<file path="src/rtl/ddsm_ratio_decoder.sv">
// ddsm_ratio_decoder
//   Recovers the average divide ratio (unsigned Q8.16) from the MASH DDSM
//   offset stream feeding the integer divider. It sums 2^WIN_LOG2 signed
//   4-bit offsets, adds back integer*2^WIN_LOG2 and scales the result to Q8.16.
//   Optional feature: define DDSM_RATIO_DECODER_MINMAX_EN to add the
//   ctrl_min / ctrl_max window statistics outputs.
//   Reset: rst_n is synchronous and active-low. All logic runs on mod_clk.
module ddsm_ratio_decoder #(
  parameter int WIN_LOG2 = 16
) (
  input  logic        mod_clk,
  input  logic        rst_n,
  input  logic        start,
  input  logic [7:0]  div_integer,
  input  logic [3:0]  ctrl_in,
  input  logic        ctrl_valid,
  output logic        busy,
  output logic        done,
  output logic [23:0] ratio_out,
  output logic        range_err,
  output logic        ctrl_err
`ifdef DDSM_RATIO_DECODER_MINMAX_EN
  ,
  output logic signed [3:0] ctrl_min,
  output logic signed [3:0] ctrl_max
`endif
);

  localparam int WA = WIN_LOG2 + 5;   // accumulator, |sum| <= 8*2^WIN_LOG2
  localparam int WT = WIN_LOG2 + 10;  // integer*2^WIN_LOG2 + sum, signed
  localparam int SH = 16 - WIN_LOG2;  // scale window sum to 16 fraction bits

  localparam logic signed [3:0] OFS_LO = -4'sd3;
  localparam logic signed [3:0] OFS_HI = 4'sd4;

  typedef enum logic [1:0] {IDLE, ACCUM, FINISH} state_t;

  state_t                state_q, state_d;
  logic [7:0]            int_q;
  logic signed [WA-1:0]  acc_q;
  logic [WIN_LOG2-1:0]   cnt_q;
  logic                  werr_q;

  logic                  take, last, bad;
  logic signed [3:0]     ofs;
  logic [WA-1:0]         ofs_ext;
  logic [WT-1:0]         total;
  logic [WIN_LOG2+7:0]   mag;
  logic [23:0]           ratio_calc;

  assign ofs     = $signed(ctrl_in);
  assign take    = (state_q == ACCUM) && ctrl_valid;
  assign last    = &cnt_q;
  // Out-of-range samples are flagged but still summed.
  assign bad     = (ofs < OFS_LO) || (ofs > OFS_HI);
  assign ofs_ext = {{(WIN_LOG2 + 1){ctrl_in[3]}}, ctrl_in};

  // Bits above WIN_LOG2+8 only carry the sign, so the magnitude fits in
  // WIN_LOG2+8 bits whenever the result is in range.
  assign total      = {2'b00, int_q, {WIN_LOG2{1'b0}}} + {{5{acc_q[WA-1]}}, acc_q};
  assign mag        = total[WIN_LOG2+7:0];
  assign ratio_calc = 24'(mag) << SH;

  assign busy = (state_q != IDLE);

`ifdef DDSM_RATIO_DECODER_MINMAX_EN
  logic signed [3:0] wmin_q, wmax_q;
  logic              first;
  assign first = (cnt_q == '0);
`endif

  // State register
  always_ff @(posedge mod_clk) begin
    if (!rst_n) state_q <= IDLE;
    else        state_q <= state_d;
  end

  // Next-state: start only in IDLE; leave ACCUM on the 2^WIN_LOG2-th sample
  always_comb begin
    state_d = state_q;
    case (state_q)
      IDLE:    if (start) state_d = ACCUM;
      ACCUM:   if (take && last) state_d = FINISH;
      FINISH:  state_d = IDLE;
      default: state_d = IDLE;
    endcase
  end

  // Window datapath and result publication (done rises with the new results)
  always_ff @(posedge mod_clk) begin
    if (!rst_n) begin
      int_q     <= '0;
      acc_q     <= '0;
      cnt_q     <= '0;
      werr_q    <= 1'b0;
      done      <= 1'b0;
      ratio_out <= '0;
      range_err <= 1'b0;
      ctrl_err  <= 1'b0;
`ifdef DDSM_RATIO_DECODER_MINMAX_EN
      wmin_q    <= '0;
      wmax_q    <= '0;
      ctrl_min  <= '0;
      ctrl_max  <= '0;
`endif
    end else begin
      done <= 1'b0;
      case (state_q)
        IDLE: begin
          if (start) begin
            int_q  <= div_integer;
            acc_q  <= '0;
            cnt_q  <= '0;
            werr_q <= 1'b0;
          end
        end
        ACCUM: begin
          if (ctrl_valid) begin
            acc_q <= acc_q + ofs_ext;
            cnt_q <= cnt_q + WIN_LOG2'(1);
            if (bad) werr_q <= 1'b1;
`ifdef DDSM_RATIO_DECODER_MINMAX_EN
            if (first || ofs < wmin_q) wmin_q <= ofs;
            if (first || ofs > wmax_q) wmax_q <= ofs;
`endif
          end
        end
        FINISH: begin
          done     <= 1'b1;
          ctrl_err <= werr_q;
          if (total[WT-1]) begin
            ratio_out <= '0;
            range_err <= 1'b1;
          end else if (total[WIN_LOG2+8]) begin
            ratio_out <= 24'hFFFFFF;
            range_err <= 1'b1;
          end else begin
            ratio_out <= ratio_calc;
            range_err <= 1'b0;
          end
`ifdef DDSM_RATIO_DECODER_MINMAX_EN
          ctrl_min <= wmin_q;
          ctrl_max <= wmax_q;
`endif
        end
        default: ;
      endcase
    end
  end

endmodule

</file>
<file path="config.mk">
export PLATFORM = asap7
export DESIGN_NAME = ddsm_ratio_decoder
export DESIGN_NICKNAME = d
export VERILOG_FILES = /design/src/rtl/ddsm_ratio_decoder.sv
export SDC_FILE = /design/constraint.sdc
export NUM_CORES = 1
export LEC_CHECK = 0
export BUFFER_PORTS_ARGS = -buffer_cell BUFx2_ASAP7_75t_R
export CAP_MARGIN = 25
export CORE_UTILIZATION = 49
export CORNER = WC
export CTS_BUF_LIST = BUFx4_ASAP7_75t_R BUFx8_ASAP7_75t_R
export DETAILED_ROUTE_END_ITERATION = 10
export PLACE_DENSITY = 0.81
export SETUP_SLACK_MARGIN = 5.0
export SYNTH_ARGS = -nofsm -noshare
export SYNTH_HDL_FRONTEND = slang
export SYNTH_SLANG_ARGS = --single-unit
</file>
<file path="constraint.sdc">
# times in ps, capacitances in fF
create_clock -name mod_clk -period 1020 [get_ports mod_clk]
set_input_delay 51 -clock mod_clk [delete_from_list [all_inputs] [get_ports mod_clk]]
set_output_delay 51 -clock mod_clk [all_outputs]
set_load 10 [all_outputs]
</file>
## After elaboration in Yosys (flattened, before gate mapping)

Index checks and enable logic that the tools add are counted.

- Add/subtract/negate cells: 3
- Order comparisons: 2
- Equal/unequal tests: 6
- Multiplexer cells: 18
- Reductions and logical operators: 11

Operators with widths:

| kind | count |
|---|---|
| 2-to-1 mux 24 bit | 2 |
| 2-to-1 mux 21 bit | 2 |
| case mux 21 bit (2 select lines) | 1 |
| 2-to-1 mux 16 bit | 2 |
| case mux 16 bit (2 select lines) | 1 |
| adder 25 x 21 -> 26 bit | 1 |
| adder 21 bit | 1 |
| adder 16 x 1 -> 16 bit, second input constant | 1 |
| AND reduction 16 bit | 1 |
| 2-to-1 mux 1 bit | 6 |
| != test 2 bit, second input constant | 3 |
| greater-than comparator 4 bit, second input constant | 1 |
| < comparator 4 x 3 -> 1 bit, second input constant | 1 |
| 2-to-1 mux 2 bit | 2 |
| case mux 2 bit (2 select lines) | 1 |
| AND reduction 2 bit | 2 |
| AND reduction 4 bit | 1 |
| nonzero test 2 bit | 2 |
| AND reduction 3 bit | 1 |
| == test 2 x 1 -> 1 bit, second input constant | 1 |
| == test 2 bit, second input constant | 1 |
| logical AND 1 bit | 2 |
| zero test 2 bit | 1 |
| != test 2 x 1 -> 1 bit, second input constant | 1 |
| 2 further kinds | 2 |

- Bits in registers: 75
- Input bits: 16
- Output and inout bits: 28
- Word-level logic and storage cells: 49

## Depth between registers and ports, before layout

Gate-level depths: netlist (run 1).

- Word-level depth: 5
- Mapped depth: 14
- Mapped depth without buffers: 13

## Least setup slack after synthesis (run 1)

No wires, ideal clock.

- Kind: register to register
- Start: register acc_q[17]
- End: register ratio_out[23]
- Library setup time: 27.6 ps
- Arrival time: 617.0 ps
- Required time: 992.4 ps
- Setup slack: 375.4 ps
- Cell stages (with the launch flop): 15
- Path buffers: 1
- Clock period less this slack: 644.6 ps
- Cell sequence: DFFHQNx1 -> OA22x2 -> OA22x2 -> OR2x2 -> INVx1 -> FAx1 -> AND4x1 -> OR2x2 -> AOI22x1 -> INVx1 -> AND3x1 -> AO21x1 -> OAI21x1 -> AO32x1 -> BUFx2

- Cells in the longest elaborated chain, start to end: 3

Ends and longest elaborated chain:

| element | line | text |
|---|---|---|
| start: declaration | 40 | `logic signed [WA-1:0] acc_q;` |
| start signal: assignment | 119 | `acc_q <= acc_q + ofs_ext;` |
| adder 25 x 21 -> 26 bit (*) | 60 | `assign total = {2'b00, int_q, {WIN_LOG2{1'b0}}} + {{5{acc_q[WA-1]}}, acc_q};` |
| 2-to-1 mux 24 bit | 134 | `end else if (total[WIN_LOG2+8]) begin` |
| 2-to-1 mux 24 bit (*) | 131 | `if (total[WT-1]) begin` |
| end signal: assignment | 138 | `ratio_out <= ratio_calc;` |
| end: declaration | 19 | `output logic [23:0] ratio_out,` |

Every way passes the cells marked *; elsewhere a longest branch is shown, timed or not.
A chain may end at the register's enable or synchronous reset.

## Final worst setup path (run 1)

Same ends and word-level chain as after synthesis.

==> metrics.txt, run 1 <==
# TYPE chip_impl_metric gauge
chip_impl_metric{name="power.ir.vdd_worst",unit="mV"} 0.4789
chip_impl_metric{name="place.detailed.instances",unit=""} 678
chip_impl_metric{name="setup_viol",unit=""} 0
chip_impl_metric{name="place_area",unit="sq um"} 74.20
chip_impl_metric{name="timing.critical_path.slowest_cell_delay",unit="ps"} 138
chip_impl_metric{name="grt_first_pass_wirelength",unit="um"} 2280
chip_impl_metric{name="area_delta_synth_final",unit="%"} 3.507
chip_impl_metric{name="via_count_of_the_first_global_routing_pass",unit=""} 4833
chip_impl_metric{name="p_leak",unit="nW"} 972.4
chip_impl_info{name="crit_path_start_kind",value="register"} 1
chip_impl_metric{name="worstSkewPairLatency",unit="ps"} 95
chip_impl_metric{name="design.portCount",unit=""} 44
chip_impl_metric{name="area.sequential",unit="sq um"} 21.87
chip_impl_metric{name="ratio_of_cells_with_drive_above_1_in_the_final_layout",unit="%"} 37.48
chip_impl_metric{name="grt.total_usage",unit="%"} 8.448
chip_impl_metric{name="seq_power_share",unit="%"} 50.2
chip_impl_metric{name="final.setup.tns",unit="ps"} 0
chip_impl_metric{name="synth_nets",unit=""} 634
chip_impl_metric{name="combPwrFrac",unit="%"} 23.5
chip_impl_metric{name="power.density_cell_area",unit="mW/mm^2"} 1968
chip_impl_metric{name="dr.pass1.iters",unit=""} 4
chip_impl_metric{name="cell_internal_pwr",unit="mW"} 0.1047
chip_impl_metric{name="sequential_area_share_after_synthesis",unit="%"} 29.72
chip_impl_metric{name="multi_input_comb_area",unit="sq um"} 43.49
chip_impl_metric{name="fraction_of_post_synthesis_cell_area_in_the_top_cell_type_by_area",unit="%"} 29.72
chip_impl_metric{name="cts_inserted_buffers",unit=""} 9
chip_impl_metric{name="dp.final_hpwl",unit="um"} 997.1
chip_impl_metric{name="postSynthRegisterBits",unit=""} 75
chip_impl_metric{name="layout_min_cycle_time",unit="ps"} 817.3
chip_impl_metric{name="final_core_utilization",unit="%"} 51.37
chip_impl_metric{name="initial_utilization",unit="%"} 49.63
chip_impl_metric{name="chipHeight",unit="um"} 14.25
chip_impl_metric{name="drc",unit=""} 0
chip_impl_metric{name="drt-vias-per-instance",unit=""} 7.561
chip_impl_metric{name="cts_max_path_buffers",unit=""} 2
chip_impl_info{name="ys.flop_type",value="DFFHQNx1_ASAP7_75t_R"} 1
chip_impl_metric{name="ctsResizeCount",unit=""} 0
chip_impl_metric{name="numClockSinks",unit=""} 75
chip_impl_info{name="netlist_top_cells_area",value="DFFHQNx1_ASAP7_75t_R (30%), BUFx2_ASAP7_75t_R (6.8%), OA21x2_ASAP7_75t_R (6.5%)"} 1
chip_impl_metric{name="layout.filler_cells",unit=""} 741
chip_impl_metric{name="synth.yosys.warnings",unit=""} 1
chip_impl_metric{name="timing.final.crit_share",unit="%"} 80.12
chip_impl_metric{name="final_critical_path_setup_slack",unit="ps"} 202.7
chip_impl_metric{name="final_nets",unit=""} 626
chip_impl_metric{name="core.rowCount",unit=""} 45
chip_impl_metric{name="pwr-share-clk",unit="%"} 26.3
chip_impl_metric{name="portBuffers",unit=""} 43
chip_impl_info{name="grt_setup_unrepaired",value="false"} 1
chip_impl_metric{name="ant_nets",unit=""} 0
chip_impl_info{name="most_frequent_cells_in_the_layout",value="DFFHQNx1_ASAP7_75t_R (75), INVx1_ASAP7_75t_R (64), BUFx2_ASAP7_75t_R (53), OA21x2_ASAP7_75t_R (47), AND3x1_ASAP7_75t_R (33)"} 1
chip_impl_metric{name="worst_hold_slack",unit="ps"} 12.23
chip_impl_metric{name="route.final.wire_length",unit="um"} 1401
chip_impl_metric{name="place_congestion",unit=""} 0.5767
chip_impl_metric{name="swShare",unit="%"} 29.53
chip_impl_metric{name="synth_cell_type_count",unit=""} 37
chip_impl_metric{name="area_of_the_core_region",unit="sq um"} 148.3
chip_impl_metric{name="syn_avg_cell_area",unit="sq um"} 0.1197
chip_impl_metric{name="grt_start_max_net_pins",unit=""} 50
chip_impl_metric{name="timing_hold_violations_final",unit=""} 0
chip_impl_metric{name="crit_fanout",unit=""} 15
chip_impl_metric{name="layout_cells_excl_fill",unit=""} 701
chip_impl_metric{name="drv_slew",unit=""} 0
chip_impl_info{name="layout_commonest_cell",value="DFFHQNx1_ASAP7_75t_R"} 1
chip_impl_metric{name="netSwitchingPower",unit="mW"} 0.04428
chip_impl_metric{name="clk_transition_reported_paths",unit="ps"} 36
chip_impl_metric{name="postCtsHoldBufs",unit=""} 5
chip_impl_metric{name="timing.max_cap.violations",unit=""} 0
chip_impl_metric{name="cts_post_setup_buffers_inserted",unit=""} 0
chip_impl_metric{name="wl_per_cell",unit="um"} 1.999
chip_impl_metric{name="die_w",unit="um"} 14.25
chip_impl_metric{name="synth_cells",unit=""} 615
chip_impl_metric{name="worst_ep_required_time",unit="ps"} 1094
chip_impl_info{name="path_cells",value="OA22x2 > OA22x2 > OR2x2 > INVx1 > FAx1 > AND4x1 > OR2x2 > AOI22x1 > INVx1 > AND3x1 > AO21x1 > OAI21x1 > AO32x1"} 1
chip_impl_metric{name="data_arrival_at_the_endpoint_of_the_critical_path",unit="ps"} 891
chip_impl_info{name="setup.worst_path.end_class",value="register"} 1
chip_impl_metric{name="netlist_area",unit="sq um"} 73.59
chip_impl_metric{name="place_ws",unit="ps"} 215.0
chip_impl_metric{name="grt_residual_overflow",unit=""} 0
chip_impl_info{name="cp_slowest_cell",value="DFFHQNx1_ASAP7_75t_R"} 1
chip_impl_info{name="cts.root.buffer_cell",value="BUFx4_ASAP7_75t_R"} 1
chip_impl_metric{name="max-slew-margin-rel",unit="%"} 19.62
chip_impl_metric{name="asyncSetResetFlopFracSynth",unit="%"} 0
chip_impl_info{name="run_status",value="finished clean"} 1
chip_impl_metric{name="max_freq",unit="MHz"} 1224
chip_impl_metric{name="dieArea",unit="sq um"} 203.2
chip_impl_metric{name="via_count",unit=""} 5300
chip_impl_info{name="largest_area_contributor_in_the_synthesized_netlist",value="DFFHQNx1_ASAP7_75t_R"} 1
chip_impl_metric{name="antenna_cells_inserted",unit=""} 0
chip_impl_metric{name="detailedRoute.firstIterationViolations",unit=""} 146
chip_impl_info{name="min-delay-path-class",value="in -> reg"} 1
chip_impl_metric{name="clock_tree.htree_level_count",unit=""} 3
chip_impl_metric{name="totalPowerFinal",unit="mW"} 0.1499
chip_impl_metric{name="largest_clock_skew_in_the_final_design",unit="ps"} 6.204
chip_impl_info{name="tritoncts_clock_tree",value="built"} 1
chip_impl_metric{name="design_area",unit="sq um"} 76.17
chip_impl_info{name="crit_type",value="reg -> reg"} 1
chip_impl_metric{name="worst-slew-pin-transition",unit="ps"} 257.2
[critical path, delay by kind of cell (launching register included)]
| family | cells | cell delay, ps |
|---|---|---|
| buf+inv | 2 | 121 |
| compound gates | 6 | 303 |
| flops | 1 | 138 |
| fa+ha+maj | 1 | 59 |
| simple gates | 4 | 170 |
[per-layer routing]
metal / vias to the layer above / wire length, um / global-route usage (%)
M7: - / 0 / 0
M6: 0 / 0 / 0
M5: 0 / 35 / 2.112
M4: 33 / 143 / 3.461
M3: 288 / 697 / 17.23
M2: 2887 / 525 / 18.20
M1: 2092 / - / -
[cells by family (layout without fill, tap and decap cells)]
group	count (synthesis)	count (layout)	synth area share (%)
simple gates	197	197	25.26
buf+inv	138	134	11.17
xor+xnor	27	27	5.885
fa+ha+maj	21	21	4.042
flops	75	75	29.72
compound gates	157	157	23.92
[power groups by stage]
stage	clock network (mW)	registers, mW	logic, mW
6_report	0.0395	0.0752	0.0352
3_5_place_dp	0	0.0779	0.0345
2_1_floorplan	0	0.0749	0.0355
5_1_grt	0.0418	0.0754	0.0367
3_3_place_gp	0	0.0778	0.0340
4_1_cts	0.0398	0.0752	0.0348
[final timing paths]
check / cells after the start / slack (ps) / to / start
hold / removal: 3 / 12 / state_q[1]$_SDFFE_PN0P_ / ctrl_valid
setup reg to reg: 13 / 203 / ratio_out[23]$_SDFFE_PN0P_ / acc_q[17]$_SDFFE_PN0P_
hold reg to reg: 1 / 87 / ratio_out[20]$_SDFFE_PN0P_ / ratio_out[20]$_SDFFE_PN0P_
setup / recovery: 13 / 203 / ratio_out[23]$_SDFFE_PN0P_ / acc_q[17]$_SDFFE_PN0P_
[state kept, by name, indices dropped and copies added, names as in the netlist]
name / cells
ratio_out: 24
acc_q: 21
cnt_q: 16
int_q: 8
state_q: 2
ctrl_err: 1
done: 1
range_err: 1
werr_q: 1
[cell type report]
| class | count | area share (%) |
|---|---|---|
| multi-input combinational | 402 | 57.10 |
| sequential | 75 | 28.71 |
| timing repair buffer | 53 | 5.073 |
| inverter | 66 | 3.848 |
| tap | 90 | 3.446 |
| clock buffer | 10 | 1.340 |
| clock inverter | 5 | 0.4786 |
[Yosys cell counts (all sizes together) (17+ instances only)]
cell type / instances
XNOR2: 20
OA21: 47
BUF: 72
AO21: 31
DFFHQN: 75
OR3: 28
OAI21: 17
MAJ: 18
INV: 66
AND3: 33
NOR2: 23
NAND2: 33
AND2: 18
OA211: 24
No activity file was read; power rests on OpenSTA's default activity.
==> inputs of run 2 (changes only) <==
ABC_AREA = 1   (was not set)
clock period = 790 ps   (was 1020 ps; I/O delays follow)
==> run 2 against run 1 <==
  * Combinational power grew 44%
  * Clock skew increased by 1.2 ps
  * Maximum frequency increased by 23%
  * Register-to-register slack got worse by 78 ps
  * Non-clock buffer count increased by 3
  * Global-route usage shrank 0.094 points
  * Count of clock-buffer cells in the layout up 1
  * Die area rose by 4.5%
  * Sequential power up 27%
  * First-iteration DRC count shrank 55%
  * Synthesized cell count is 9.4% higher
==> metrics.txt, run 2 <==
# TYPE chip_impl_metric gauge
chip_impl_metric{name="grt_first_pass_wirelength",unit="um"} 2321
chip_impl_metric{name="detailedRoute.firstIterationViolations",unit=""} 66
chip_impl_info{name="crit_type",value="reg -> reg"} 1
chip_impl_metric{name="max-slew-margin-rel",unit="%"} 19.50
chip_impl_info{name="cp_slowest_cell",value="DFFHQNx1_ASAP7_75t_R"} 1
chip_impl_metric{name="final.setup.tns",unit="ps"} 0
chip_impl_metric{name="timing.critical_path.slowest_cell_delay",unit="ps"} 118
chip_impl_metric{name="share_of_the_synthesized_area_in_compound_gates_ao_oa_aoi_oai",unit="%"} 31.74
chip_impl_metric{name="design_area",unit="sq um"} 83.00
chip_impl_metric{name="area_delta_synth_final",unit="%"} 7.172
chip_impl_info{name="setup.worst_path.end_class",value="register"} 1
chip_impl_metric{name="cell_internal_pwr",unit="mW"} 0.1349
chip_impl_metric{name="ratio_of_cells_with_drive_above_1_in_the_final_layout",unit="%"} 33.24
chip_impl_metric{name="timing.final.crit_share",unit="%"} 84.18
chip_impl_metric{name="portBuffers",unit=""} 43
chip_impl_info{name="grt_setup_unrepaired",value="false"} 1
chip_impl_metric{name="postSynthRegisterBits",unit=""} 75
chip_impl_info{name="ys.flop_type",value="DFFHQNx1_ASAP7_75t_R"} 1
chip_impl_info{name="synth_common_cells",value="INVx1_ASAP7_75t_R (123), DFFHQNx1_ASAP7_75t_R (75), OA21x2_ASAP7_75t_R (69)"} 1
chip_impl_metric{name="synth-adder-area-share",unit="%"} 0.7907
chip_impl_metric{name="dr.pass1.iters",unit=""} 4
chip_impl_metric{name="largest_clock_skew_in_the_final_design",unit="ps"} 7.435
chip_impl_info{name="top_register",value="ratio_out"} 1
chip_impl_metric{name="timing.max_cap.violations",unit=""} 0
chip_impl_metric{name="grt.total_usage",unit="%"} 8.354
chip_impl_metric{name="layout_min_cycle_time",unit="ps"} 665.1
chip_impl_metric{name="cts_inserted_buffers",unit=""} 9
chip_impl_metric{name="synth_cells",unit=""} 673
chip_impl_metric{name="cts_post_setup_buffers_inserted",unit=""} 0
chip_impl_metric{name="asyncSetResetFlopFracSynth",unit="%"} 0
chip_impl_info{name="tritoncts_clock_tree",value="built"} 1
chip_impl_metric{name="netSwitchingPower",unit="mW"} 0.06648
chip_impl_metric{name="antenna_cells_inserted",unit=""} 0
chip_impl_metric{name="grt_start_max_net_pins",unit=""} 42
chip_impl_metric{name="crit_fanout",unit=""} 13
chip_impl_metric{name="worst_ep_required_time",unit="ps"} 863
chip_impl_metric{name="fraction_of_post_synthesis_cell_area_in_the_top_cell_type_by_area",unit="%"} 28.24
chip_impl_metric{name="data_arrival_at_the_endpoint_of_the_critical_path",unit="ps"} 738
chip_impl_metric{name="clk_transition_reported_paths",unit="ps"} 39
chip_impl_metric{name="wl_per_cell",unit="um"} 1.728
chip_impl_metric{name="swShare",unit="%"} 32.83
chip_impl_metric{name="route.final.wire_length",unit="um"} 1396
chip_impl_metric{name="path_buf_inv",unit=""} 4
chip_impl_metric{name="netlist_area",unit="sq um"} 77.45
chip_impl_info{name="main_combinational_cell_family_by_area_after_synthesis",value="compound AO/OA/AOI/OAI gates"} 1
chip_impl_info{name="largest_area_contributor_in_the_synthesized_netlist",value="DFFHQNx1_ASAP7_75t_R"} 1
chip_impl_metric{name="die_w",unit="um"} 14.57
chip_impl_metric{name="synth.yosys.warnings",unit=""} 1
chip_impl_metric{name="power.ir.vdd_worst",unit="mV"} 0.8909
chip_impl_metric{name="min_delay_path_depth",unit=""} 4
chip_impl_metric{name="largest_register_ff_count",unit=""} 24
chip_impl_metric{name="ant_nets",unit=""} 0
chip_impl_metric{name="area_of_the_core_region",unit="sq um"} 155.6
chip_impl_info{name="layout_commonest_cell",value="INVx1_ASAP7_75t_R"} 1
chip_impl_metric{name="worst_r2r_path_depth",unit=""} 13
chip_impl_metric{name="worst_hold_slack",unit="ps"} 6.494
chip_impl_metric{name="drv_slew",unit=""} 0
chip_impl_metric{name="via_count",unit=""} 5370
chip_impl_metric{name="initial_utilization",unit="%"} 49.78
chip_impl_metric{name="core.rowCount",unit=""} 46
chip_impl_metric{name="worst-slew-pin-transition",unit="ps"} 257.6
chip_impl_metric{name="design.portCount",unit=""} 44
chip_impl_metric{name="clock_tree.htree_level_count",unit=""} 3
chip_impl_metric{name="setup_viol",unit=""} 0
chip_impl_info{name="crit_path_start_kind",value="register"} 1
chip_impl_metric{name="drc",unit=""} 0
chip_impl_info{name="yosysMostFrequentCell",value="INVx1_ASAP7_75t_R"} 1
chip_impl_metric{name="numClockSinks",unit=""} 75
chip_impl_metric{name="pwr-share-clk",unit="%"} 27.8
chip_impl_metric{name="synth_cell_type_count",unit=""} 36
chip_impl_metric{name="dieArea",unit="sq um"} 212.3
chip_impl_metric{name="final_nets",unit=""} 730
chip_impl_metric{name="place_area",unit="sq um"} 80.77
chip_impl_metric{name="timing_hold_violations_final",unit=""} 0
chip_impl_metric{name="synth_xor_xnor_area_share",unit="%"} 6.702
chip_impl_metric{name="chipHeight",unit="um"} 14.57
chip_impl_metric{name="max_freq",unit="MHz"} 1504
chip_impl_metric{name="layout.filler_cells",unit=""} 797
chip_impl_metric{name="seq_power_share",unit="%"} 47.2
chip_impl_metric{name="syn_avg_cell_area",unit="sq um"} 0.1151
chip_impl_info{name="run_status",value="finished clean"} 1
chip_impl_info{name="most_frequent_cells_in_the_layout",value="INVx1_ASAP7_75t_R (123), DFFHQNx1_ASAP7_75t_R (75), OA21x2_ASAP7_75t_R (69), NAND2x1_ASAP7_75t_R (68), AOI21x1_ASAP7_75t_R (58)"} 1
chip_impl_metric{name="combPwrFrac",unit="%"} 25.0
chip_impl_metric{name="dp.final_hpwl",unit="um"} 1108
chip_impl_metric{name="p_leak",unit="nW"} 1084
chip_impl_metric{name="via_count_of_the_first_global_routing_pass",unit=""} 5218
chip_impl_metric{name="grt_residual_overflow",unit=""} 0
chip_impl_metric{name="sequential_area_share_after_synthesis",unit="%"} 28.24
chip_impl_metric{name="power.density_cell_area",unit="mW/mm^2"} 2440
chip_impl_info{name="layout_top_registers",value="ratio_out: 24 flops, acc_q: 21 flops, cnt_q: 16 flops"} 1
chip_impl_metric{name="worstSkewPairLatency",unit="ps"} 95
chip_impl_metric{name="cts_max_path_buffers",unit=""} 2
chip_impl_metric{name="synth_nets",unit=""} 692
chip_impl_metric{name="drt-vias-per-instance",unit=""} 6.646
chip_impl_info{name="cts.root.buffer_cell",value="BUFx4_ASAP7_75t_R"} 1
chip_impl_metric{name="place.detailed.instances",unit=""} 784
chip_impl_metric{name="place_congestion",unit=""} 0.5636
chip_impl_info{name="critPathTopFamily",value="compound AO/OA/AOI/OAI gates"} 1
chip_impl_metric{name="synthSimpleGateAreaFrac",unit="%"} 21.31
chip_impl_info{name="min-delay-path-class",value="in -> reg"} 1
chip_impl_info{name="path_cells",value="INVx1 > AOI22x1 > OAI21x1 > FAx1 > INVx1 > OA21x2 > OAI21x1 > AND4x2 > INVx1 > NAND2x1 > BUFx3 > OA21x2 > OA21x2"} 1
chip_impl_metric{name="layout_cells_excl_fill",unit=""} 808
chip_impl_metric{name="worst-path-stages",unit=""} 13
chip_impl_info{name="netlist_top_cells_area",value="DFFHQNx1_ASAP7_75t_R (28%), OA21x2_ASAP7_75t_R (9.1%), AOI21x1_ASAP7_75t_R (8.7%)"} 1
run 2: metrics by stage:
step / util (%) / total power, mW / setup WS, ps
3_3_place_gp: 51.91 / 0.1484 / 154.6
6_report: 53.35 / 0.2025 / 124.9
5_1_grt: 53.35 / 0.2089 / 96.76
2_1_floorplan: - / 0.1442 / 223.1
4_1_cts: 53.11 / 0.2030 / 127.5
3_5_place_dp: 51.91 / 0.1491 / 133.7
run 2: routing by layer:
layer	global-route usage (%)	vias to the layer above	wire [um]
M1	-	2201	-
M2	17.85	2887	521
M3	17.99	247	729
M4	2.075	35	109
M5	2.416	0	35
M6	0	0	0
M7	0	-	0
run 2: cells by family after synthesis:
kind of cell	Yosys count
adders and majority gates	3
and+or+nand+nor	178
AOI/OAI and AO/OA	226
buffers and inverters	159
xor gates and xnor gates	32
DFF	75
run 2: final timing paths:
kind	start	end	slack, ps
hold / removal	start	state_q[1]$_SDFFE_PN0P_	6
setup reg to reg	acc_q[17]$_SDFFE_PN0P_	ratio_out[8]$_SDFFE_PN0P_	125
setup / recovery	acc_q[17]$_SDFFE_PN0P_	ratio_out[8]$_SDFFE_PN0P_	125
hold reg to reg	werr_q$_SDFFE_PN0P_	werr_q$_SDFFE_PN0P_	79
run 2: what timing repair did:
| item | 4_1_cts | 5_1_grt |
|---|---|---|
| hold endpoints to repair | 3 | 5 |
| hold buffers | 3 | 5 |
| resized for setup | 0 | 0 |
run 2: power by group through the flow:
stage	combinational (mW)	sequential, mW	clock [mW]
3_5_place_dp	0.0499	0.0992	0
4_1_cts	0.0503	0.0955	0.0573
5_1_grt	0.0530	0.0957	0.0603
6_report	0.0506	0.0955	0.0564
3_3_place_gp	0.0493	0.0991	0
2_1_floorplan	0.0456	0.0987	0
run 2: layout make-up:
type,count,area [sq um],share of cell area [%]
tap,92,2.683,3.232
clock inverter,5,0.4520,0.5445
clock buffer,11,1.196,1.440
timing repair buffer,56,4.097,4.936
inverter,130,5.817,7.009
sequential,75,21.87,26.35
multi-input combinational,439,46.89,56.49
run 2: worst register-to-register path: cells and delay by family, from the launching register on:
kind | cells | stage delay [ps]
adder cells (fa/ha/maj) | 1 | 46
AND/OR/NAND/NOR | 2 | 123
AO/OA/AOI/OAI | 6 | 199
flip-flops | 1 | 118
buffers and inverters | 4 | 157
==> inputs of run 3 (changes only) <==
ABC_AREA = 0   (was 1)
clock period = 657 ps   (was 790 ps; I/O delays follow)
==> run 3 against run 2 <==
  * Register-to-register slack got worse by 83 ps
  * Die area decreased by 4.3%
  * Setup slack got worse by 83 ps
  * Routed wire length fell by 1.5%
  * Critical path depth unchanged
==> metrics.txt, run 3 (same netlist as run 1, synthesis figures left out) <==
# TYPE chip_impl_metric gauge
chip_impl_metric{name="route.final.wire_length",unit="um"} 1375
chip_impl_metric{name="final.setup.tns",unit="ps"} 0
chip_impl_info{name="cts.root.buffer_cell",value="BUFx4_ASAP7_75t_R"} 1
chip_impl_metric{name="cts_max_path_buffers",unit=""} 2
chip_impl_metric{name="place_ws",unit="ps"} 18.53
chip_impl_metric{name="ratio_of_cells_with_drive_above_1_in_the_final_layout",unit="%"} 39.27
chip_impl_metric{name="netSwitchingPower",unit="mW"} 0.06640
chip_impl_metric{name="final_nets",unit=""} 643
chip_impl_metric{name="power.ir.vdd_worst",unit="mV"} 0.9970
chip_impl_metric{name="numClockSinks",unit=""} 75
chip_impl_info{name="grt_setup_unrepaired",value="false"} 1
chip_impl_metric{name="combPwrFrac",unit="%"} 23.4
chip_impl_metric{name="portBuffers",unit=""} 43
chip_impl_metric{name="chipHeight",unit="um"} 14.25
chip_impl_info{name="crit_type",value="reg -> reg"} 1
chip_impl_info{name="crit_path_start_kind",value="register"} 1
chip_impl_metric{name="timing.max_cap.violations",unit=""} 0
chip_impl_metric{name="timing_hold_violations_final",unit=""} 0
chip_impl_info{name="min-delay-path-class",value="in -> reg"} 1
chip_impl_metric{name="detailedRoute.firstIterationViolations",unit=""} 173
chip_impl_metric{name="drv_slew",unit=""} 0
chip_impl_info{name="path_cells",value="OA22x2 > OA22x2 > OR2x2 > INVx1 > FAx1 > AND4x1 > OR2x2 > AOI22x1 > AND2x2 > AND4x1 > OR3x1 > OAI21x1 > AO32x1"} 1
chip_impl_metric{name="worstSkewPairLatency",unit="ps"} 94
chip_impl_info{name="layout_commonest_cell",value="DFFHQNx1_ASAP7_75t_R"} 1
chip_impl_metric{name="clk_transition_reported_paths",unit="ps"} 37
chip_impl_metric{name="data_arrival_at_the_endpoint_of_the_critical_path",unit="ps"} 703
chip_impl_metric{name="core.rowCount",unit=""} 45
chip_impl_metric{name="drt-vias-per-instance",unit=""} 7.428
chip_impl_metric{name="max-slew-margin-rel",unit="%"} 42.05
chip_impl_metric{name="power.density_cell_area",unit="mW/mm^2"} 3101
chip_impl_metric{name="grt_start_max_net_pins",unit=""} 31
chip_impl_metric{name="setup_viol",unit=""} 0
chip_impl_metric{name="max_freq",unit="MHz"} 1626
chip_impl_metric{name="via_count",unit=""} 5341
chip_impl_metric{name="layout_min_cycle_time",unit="ps"} 615.1
chip_impl_metric{name="dr.pass1.iters",unit=""} 4
chip_impl_metric{name="regToRegSetupSlack",unit="ps"} 42
chip_impl_metric{name="initial_utilization",unit="%"} 49.63
chip_impl_metric{name="via_count_of_the_first_global_routing_pass",unit=""} 4930
chip_impl_metric{name="final_critical_path_setup_slack",unit="ps"} 41.86
chip_impl_info{name="tritoncts_clock_tree",value="built"} 1
chip_impl_metric{name="dp.final_hpwl",unit="um"} 1013
chip_impl_info{name="setup.worst_path.end_class",value="register"} 1
chip_impl_metric{name="p_leak",unit="nW"} 1004
chip_impl_metric{name="clock_tree.htree_level_count",unit=""} 3
chip_impl_info{name="run_status",value="finished clean"} 1
chip_impl_metric{name="grt_first_pass_wirelength",unit="um"} 2242
chip_impl_metric{name="ant_nets",unit=""} 0
chip_impl_metric{name="area_delta_synth_final",unit="%"} 5.647
chip_impl_info{name="most_frequent_cells_in_the_layout",value="DFFHQNx1_ASAP7_75t_R (75), BUFx2_ASAP7_75t_R (68), INVx1_ASAP7_75t_R (64), OA21x2_ASAP7_75t_R (47), AND3x1_ASAP7_75t_R (33)"} 1
chip_impl_info{name="critPathTopFamily",value="simple AND/OR/NAND/NOR gates"} 1
chip_impl_metric{name="place_congestion",unit=""} 0.5547
chip_impl_metric{name="grt_residual_overflow",unit=""} 0
chip_impl_metric{name="area_of_the_core_region",unit="sq um"} 148.3
chip_impl_metric{name="totalPowerFinal",unit="mW"} 0.2410
chip_impl_metric{name="seq_power_share",unit="%"} 47.9
chip_impl_metric{name="crit_fanout",unit=""} 6
chip_impl_metric{name="largest_clock_skew_in_the_final_design",unit="ps"} 7.088
chip_impl_metric{name="largest_register_ff_count",unit=""} 24
chip_impl_info{name="cp_slowest_cell",value="DFFHQNx1_ASAP7_75t_R"} 1
chip_impl_metric{name="dieArea",unit="sq um"} 203.2
chip_impl_metric{name="wl_per_cell",unit="um"} 1.912
chip_impl_metric{name="drc",unit=""} 0
chip_impl_metric{name="final_core_utilization",unit="%"} 52.43
chip_impl_metric{name="worst_ep_required_time",unit="ps"} 745
chip_impl_metric{name="design.portCount",unit=""} 44
chip_impl_metric{name="grt.total_usage",unit="%"} 8.212
chip_impl_metric{name="worst-slew-pin-transition",unit="ps"} 185.4
chip_impl_metric{name="antenna_cells_inserted",unit=""} 0
chip_impl_metric{name="cell_internal_pwr",unit="mW"} 0.1736
chip_impl_info{name="top_register",value="ratio_out"} 1
chip_impl_info{name="layout_top_registers",value="ratio_out: 24 flops, acc_q: 21 flops, cnt_q: 16 flops"} 1
chip_impl_metric{name="path_buf_inv",unit=""} 1
chip_impl_metric{name="cts_inserted_buffers",unit=""} 9
chip_impl_metric{name="swShare",unit="%"} 27.55
chip_impl_metric{name="pwr-share-clk",unit="%"} 28.7
chip_impl_metric{name="die_w",unit="um"} 14.25
chip_impl_metric{name="timing.critical_path.slowest_cell_delay",unit="ps"} 107
chip_impl_metric{name="timing.final.crit_share",unit="%"} 93.63
## run 3: worst register-to-register path: stages (launching register included)
cell,delay [ps]
DFFHQNx1_ASAP7_75t_R,107
OA22x2_ASAP7_75t_R,51
OA22x2_ASAP7_75t_R,42
OR2x2_ASAP7_75t_R,37
INVx1_ASAP7_75t_R,20
FAx1_ASAP7_75t_R,43
AND4x1_ASAP7_75t_R,42
OR2x2_ASAP7_75t_R,39
AOI22x1_ASAP7_75t_R,43
AND2x2_ASAP7_75t_R,49
AND4x1_ASAP7_75t_R,47
OR3x1_ASAP7_75t_R,32
OAI21x1_ASAP7_75t_R,16
AO32x1_ASAP7_75t_R,45
## run 3: routing by layer
layer | up-vias | wire, um | GRT usage [%]
M1 | 2126 | - | -
M2 | 2931 | 526 | 18.14
M3 | 254 | 703 | 17.23
M4 | 30 | 110 | 2.161
M5 | 0 | 34 | 2.132
M6 | 0 | 0 | 0
M7 | - | 0 | 0
## run 3: area by class of cell
type	count	area [sq um]
sequential	75	21.87
multi-input combinational	402	43.49
fill	724	70.54
tap	90	2.624
clock buffer	14	1.575
inverter	66	2.931
clock inverter	2	0.1166
timing repair buffer	70	5.132
## run 3: per-stage QoR
stage | cell area, sq um | std cells | hold slack [ps]
finish | 77.74 | 719 | 8.330
global route | 77.74 | 719 | 4.528
CTS | 77.58 | 717 | 4.849
detailed placement | 75.23 | 692 | 85.93
global placement | 75.23 | 692 | 85.89
floorplan | 73.59 | 615 | 40.82
## run 3: power groups by stage
stage | registers (mW) | clock network [mW] | logic (mW)
final | 0.115 | 0.0692 | 0.0564
after global routing | 0.116 | 0.0728 | 0.0586
after CTS | 0.115 | 0.0698 | 0.0560
after detailed placement | 0.120 | 0 | 0.0551
after global placement | 0.119 | 0 | 0.0543
after floorplan | 0.116 | 0 | 0.0547
## run 3: repair_timing
item,4_1_cts,5_1_grt
endpoints found under the setup margin,0,7
resized for setup,0,1
hold endpoints to repair,9,0
setup buffers,0,2
hold buffers,9,0
## run 3: final timing paths
kind | start | to | depth (start not counted)
worst max register to register | int_q[1]$_SDFFE_PN0P_ | ratio_out[23]$_SDFFE_PN0P_ | 13
worst max-delay path | int_q[1]$_SDFFE_PN0P_ | ratio_out[23]$_SDFFE_PN0P_ | 13
worst min register to register | ratio_out[20]$_SDFFE_PN0P_ | ratio_out[20]$_SDFFE_PN0P_ | 1
worst min-delay path | ctrl_in[0] | acc_q[0]$_SDFFE_PN0P_ | 3
